File: src/rtl/input_debouncer.sv
// input_debouncer: synchronises a raw input and commits a new level only after STABLE_CYCLES stable clocks.
// Optional abort counter on bounce_cnt when DEBOUNCE_BOUNCE_CNT_EN is defined.
module input_debouncer #(
  parameter int       SYNC_STAGES   = 2,
  parameter int       CNT_WIDTH     = 16,
  parameter int       STABLE_CYCLES = 50000,
  parameter bit       INIT_LEVEL    = 1'b0
) (
  input  logic clk,
  input  logic rst,
  input  logic in,
  output logic out,
  output logic busy
`ifdef DEBOUNCE_BOUNCE_CNT_EN
  ,
  output logic [7:0] bounce_cnt
`endif
);
  typedef enum logic [1:0] {STABLE_LO, CHECK_HI, STABLE_HI, CHECK_LO} state_t;
  localparam logic [CNT_WIDTH-1:0] LAST = CNT_WIDTH'(STABLE_CYCLES - 1);
  localparam state_t INIT_STATE = INIT_LEVEL ? STABLE_HI : STABLE_LO;
  state_t                 state_q, state_d;
  logic [SYNC_STAGES-1:0] sync_q, sync_d;
  logic [CNT_WIDTH-1:0]   cnt_q, cnt_d;
  logic                   out_q, out_d, busy_q, busy_d, abort, s;
  assign s      = sync_q[SYNC_STAGES-1];
  assign sync_d = {sync_q[SYNC_STAGES-2:0], in};
  always_comb begin
    state_d = state_q;
    cnt_d   = cnt_q;
    out_d   = out_q;
    abort   = 1'b0;
    case (state_q)
      STABLE_LO: if (s) begin
        state_d = CHECK_HI;
        cnt_d   = '0;
      end
      CHECK_HI: if (!s) begin
        state_d = STABLE_LO;
        cnt_d   = '0;
        abort   = 1'b1;
      end else if (cnt_q == LAST) begin
        state_d = STABLE_HI;
        out_d   = 1'b1;
        cnt_d   = '0;
      end else cnt_d = cnt_q + 1'b1;
      STABLE_HI: if (!s) begin
        state_d = CHECK_LO;
        cnt_d   = '0;
      end
      CHECK_LO: if (s) begin
        state_d = STABLE_HI;
        cnt_d   = '0;
        abort   = 1'b1;
      end else if (cnt_q == LAST) begin
        state_d = STABLE_LO;
        out_d   = 1'b0;
        cnt_d   = '0;
      end else cnt_d = cnt_q + 1'b1;
      default: state_d = INIT_STATE;
    endcase
    busy_d = (state_d == CHECK_HI) || (state_d == CHECK_LO);
  end
  always_ff @(posedge clk or negedge rst)
    if (!rst) begin
      sync_q  <= {SYNC_STAGES{INIT_LEVEL}};
      state_q <= INIT_STATE;
      cnt_q   <= '0;
      out_q   <= INIT_LEVEL;
      busy_q  <= 1'b0;
    end else begin
      sync_q  <= sync_d;
      state_q <= state_d;
      cnt_q   <= cnt_d;
      out_q   <= out_d;
      busy_q  <= busy_d;
    end
  assign out  = out_q;
  assign busy = busy_q;
`ifdef DEBOUNCE_BOUNCE_CNT_EN
  logic [7:0] bc_q, bc_d;
  // saturating so a long bounce storm cannot wrap back to a small count
  assign bc_d = (abort && bc_q != 8'hFF) ? bc_q + 8'd1 : bc_q;
  always_ff @(posedge clk or negedge rst)
    if (!rst) bc_q <= '0;
    else bc_q <= bc_d;
  assign bounce_cnt = bc_q;
`else
  logic unused_abort;
  assign unused_abort = abort;
`endif
endmodule

File: config.mk
export PLATFORM = asap7
export DESIGN_NAME = input_debouncer
export DESIGN_NICKNAME = d
export VERILOG_FILES = /design/src/rtl/input_debouncer.sv
export SDC_FILE = /design/constraint.sdc
export NUM_CORES = 1
export LEC_CHECK = 0
export CAP_MARGIN = 20
export CORE_UTILIZATION = 45
export CORNER = WC
export CTS_BUF_LIST = BUFx8_ASAP7_75t_R
export CTS_CLUSTER_DIAMETER = 50
export DETAILED_ROUTE_END_ITERATION = 6
export DONT_BUFFER_PORTS = 1
export MAX_ROUTING_LAYER = M5
export PLACE_DENSITY = 0.61
export REMOVE_ABC_BUFFERS = 1
export SYNTH_ARGS = -nofsm -noshare
export SYNTH_HDL_FRONTEND = slang
export SYNTH_SLANG_ARGS = --single-unit
File: constraint.sdc
# times in ps, capacitances in fF
create_clock -name clk -period 1100 [get_ports clk]
set_input_delay 110 -clock clk [delete_from_list [all_inputs] [get_ports clk]]
set_output_delay 110 -clock clk [all_outputs]
set_load 3 [all_outputs]
==> impl_summary.log <==
[metrics] chain of cells forming the critical path: OR4x2 -> OR3x2 -> OR5x1 -> XOR2x2 -> AND2x4
[metrics] post-synthesis xor/xnor area fraction: 0.0288
[metrics] share of final-layout standard cells stronger than drive strength 1: 0.230
[metrics] count of standard-cell rows: 22
[metrics] max-slew violations: 0
[metrics] crit end category: register
[metrics] areal power density over the cells: 1370 nW/um2
[metrics] critical path arrival: 540 ps
[metrics] number of buffers and inverters on the critical path: 0
[metrics] Initial DRC Count: 35
[metrics] detailed-router iteration count before antenna repair: 3
[metrics] die outline area: 65.5 um2
[metrics] CTS max path bufs: 2
[metrics] reported max-cap violation count: 0
[metrics] routed length on M3: 130 um
[metrics] H-tree Lvls: 1
[metrics] GRT overflow: 0
[metrics] starting density of the core: 0.465
[metrics] Fillers: 198
[metrics] internal power component: 0.0189 mW
[metrics] basic-gate share of the synthesized area counting and, or, nand and nor cells: 0.296
[metrics] total of endpoints with negative setup slack in the final report: 0
[metrics] Register Area: 7.96 um2
[metrics] top-level port count: 5
[metrics] RSZ-0062 raised after global routing: false
[metrics] first-pass GRT wire length: 448 um
[metrics] Multi-input gate area: 7.63 um2
[metrics] Max Clk Rate: 1.99 GHz
[metrics] highest-count cells in the layout ignoring fill and taps: DFFASRHQNx1 (21), TIEHIx1 (21), INVx1 (18), AND3x1 (9), AO21x1 (8)
[metrics] Max rail drop VDD: 0.544 mV
[metrics] PostCTS Resize Cnt: 0
[metrics] adder and majority gate portion of the synthesized area: 0
[metrics] via-per-instance ratio: 5.87
[metrics] post-CTS repair timing setup buffer count: 0
[metrics] worst skew pair latency: 64 ps
[metrics] main combinational cell family by area after synthesis: simple AND/OR/NAND/NOR gates
[metrics] Critical Path Max Stage Delay: 119 ps
[metrics] count of final hold-check violations: 0
[metrics] result of the run: complete, no violations
[metrics] width of the chip: 8.10 um
[metrics] Cell variety after synth: 29
[metrics] aggregate routed wire length: 256 um
[metrics] count of yosys warnings during synthesis: 1
[metrics] ratio of final minimum period to clock period: 0.458
[metrics] wire length on M4: 16 um
[metrics] HPWL after detailed placement: 191 um
[metrics] number of global-route vias before repair: 1,026
[metrics] Leakage: 180 nW
[metrics] Clk Tree Root Cell: BUFx8
[metrics] required time at the endpoint of the critical path: 1137 ps
[metrics] portion of total power attributed to the clock network: 0.497
[metrics] complex-gate fraction of the synthesized area: 0.132
[metrics] hold crit path type: in2async
[metrics] worst clock skew: 3.05 ps
[metrics] number of buffers created by CTS: 3
[metrics] post-detailed-route count of antenna-violating nets: 0
[metrics] total global routing track utilization: 0.0684
[metrics] power share of the sequential group: 0.423
[metrics] switching power of the nets: 0.00726 mW
[metrics] highest-delay cell along the critical path: DFFASRHQNx1
[metrics] flops & latches, synth: 21
[metrics] clock transition at the registers of the reported paths: 24 ps
[metrics] combinational group share of total power: 0.080
[metrics] worst setup path category: reg2reg
[metrics] sequential fraction of the synthesis area: 0.476
[metrics] Largest delay share family, worst path: simple AND/OR/NAND/NOR gates
[metrics] synthesized instance count: 118
[metrics] Critical Path Source Type: register
[metrics] total core area: 35.9 um2
[metrics] TritonCTS clock tree: done
[metrics] port buffer count: 0
[metrics] placer congestion estimate: 0.509
[metrics] number of antenna cells inserted: 0
[metrics] netlist area before placement: 16.7 um2
[metrics] setup TNS: 0 ps
[metrics] wire length per cell after detailed routing: 1.40 um
[metrics] end-of-flow core utilization: 0.533
[metrics] Worst Tran Pin Value: 93.1 ps
[metrics] Residual DRC: 0
[metrics] Die Y: 8.10 um
[metrics] synth-to-layout area growth: 14.6%
[metrics] wl on M2: 103 um
[metrics] largest net degree at the start of global routing: 22
[metrics] quantity of hold-fixing buffers added after cts: 0
[metrics] final layout net count: 143
[metrics] clock period minus worst slack: 503 ps
[metrics] switch share: 0.276
[metrics] average cell area after synthesis: 0.142 um2
[metrics] CP max FO: 8
[metrics] vias after detailed routing: 1,075
[metrics] headroom to the max-slew limit: 0.709
[metrics] CTS sink cnt: 21
[worst reg2reg max path: stages (launching register included)]
cell and delay (ps):
DFFASRHQNx1 119, OR4x2 99, OR3x2 74, OR5x1 97, XOR2x2 62, AND2x4 26
[logic make-up (layout without fill, tap and decap cells)]
kind of cell	after synthesis	count (layout)
flip-flops	21	21
XOR/XNOR	3	3
buffers and inverters	21	22
AO/OA/AOI/OAI	21	21
other	1	21
AND/OR/NAND/NOR	51	51
[cell usage after synthesis (all sizes together)]
cell type	n	share of area
NOR2	5	0.026
OR2	7	0.040
AND2	5	0.030
NAND2	6	0.031
OR4	8	0.053
AO32	1	0.0070
BUF	3	0.018
INV	18	0.047
OR5	4	0.028
AO22	1	0.0078
AO21	11	0.060
OR3	4	0.022
XNOR2	1	0.0096
TIEHI	1	0.0026
OAI21	3	0.021
OA21	3	0.018
XOR2	2	0.019
AND3	10	0.053
AND4	2	0.012
DFFASRHQN	21	0.48
AO221	2	0.017
[per-layer routing]
layer / up-vias / GRT usage / part of all wire
M1: 426 / - / -
M7: - / - / 0
M6: 0 / - / 0
M3: 41 / 0.106 / 0.51
M2: 601 / 0.116 / 0.40
M5: 0 / 0.0190 / 0.023
M4: 7 / 0.0150 / 0.063
[state kept, by name (all words and copies together), names as in the netlist]
register	flops
cnt_q	16
state_q	2
sync_q	2
out	1
[through the flow]
step           instances  power (mW)  worst slack [ps]  hold slack (ps)  cell area (um2)
5_1_grt              183      0.0272               587             9.67             19.2
2_1_floorplan        135      0.0133               615             67.2             17.3
3_5_place_dp         179      0.0135               600             71.2             18.6
6_report             183      0.0263               597             11.7             19.2
3_3_place_gp         179      0.0135               606             70.7             18.6
4_1_cts              183      0.0267               599             10.8             19.2
[path summary, 6_finish.rpt]
| kind | from | end | slack, ps | cells after the start |
|---|---|---|---|---|
| setup / recovery | cnt_q[0]$_DFFE_PN0P_ | cnt_q[14]$_DFFE_PN0P_ | 597 | 5 |
| setup reg to reg | cnt_q[0]$_DFFE_PN0P_ | cnt_q[14]$_DFFE_PN0P_ | 597 | 5 |
| min in group clk | in | sync_q[0]$_DFF_PN0_ | 19 | 0 |
| hold reg to reg | sync_q[0]$_DFF_PN0_ | sync_q[1]$_DFF_PN0_ | 69 | 1 |
| hold / removal | rst | sync_q[0]$_DFF_PN0_ | 12 | 0 |
| max in group asynchronous | rst | cnt_q[8]$_DFFE_PN0P_ | 1071 | 0 |
[power groups by stage]
stage	sequential (mW)	combinational (mW)	clock [mW]
6_report	0.0111	0.00212	0.0131
4_1_cts	0.0111	0.00211	0.0135
3_3_place_gp	0.0114	0.00208	0
5_1_grt	0.0112	0.00224	0.0138
2_1_floorplan	0.0113	0.00194	0
3_5_place_dp	0.0114	0.00210	0
[area by class of cell]
cell class                      instances  area share
Sequential cell                        21       0.416
Multi-Input combinational cell         75       0.398
Tap cell                               44      0.0670
Tie cell                               21      0.0479
Inverter                               18      0.0411
Clock buffer                            3      0.0274
Clock inverter                          1     0.00304
(Power assumes the default switching activity.)
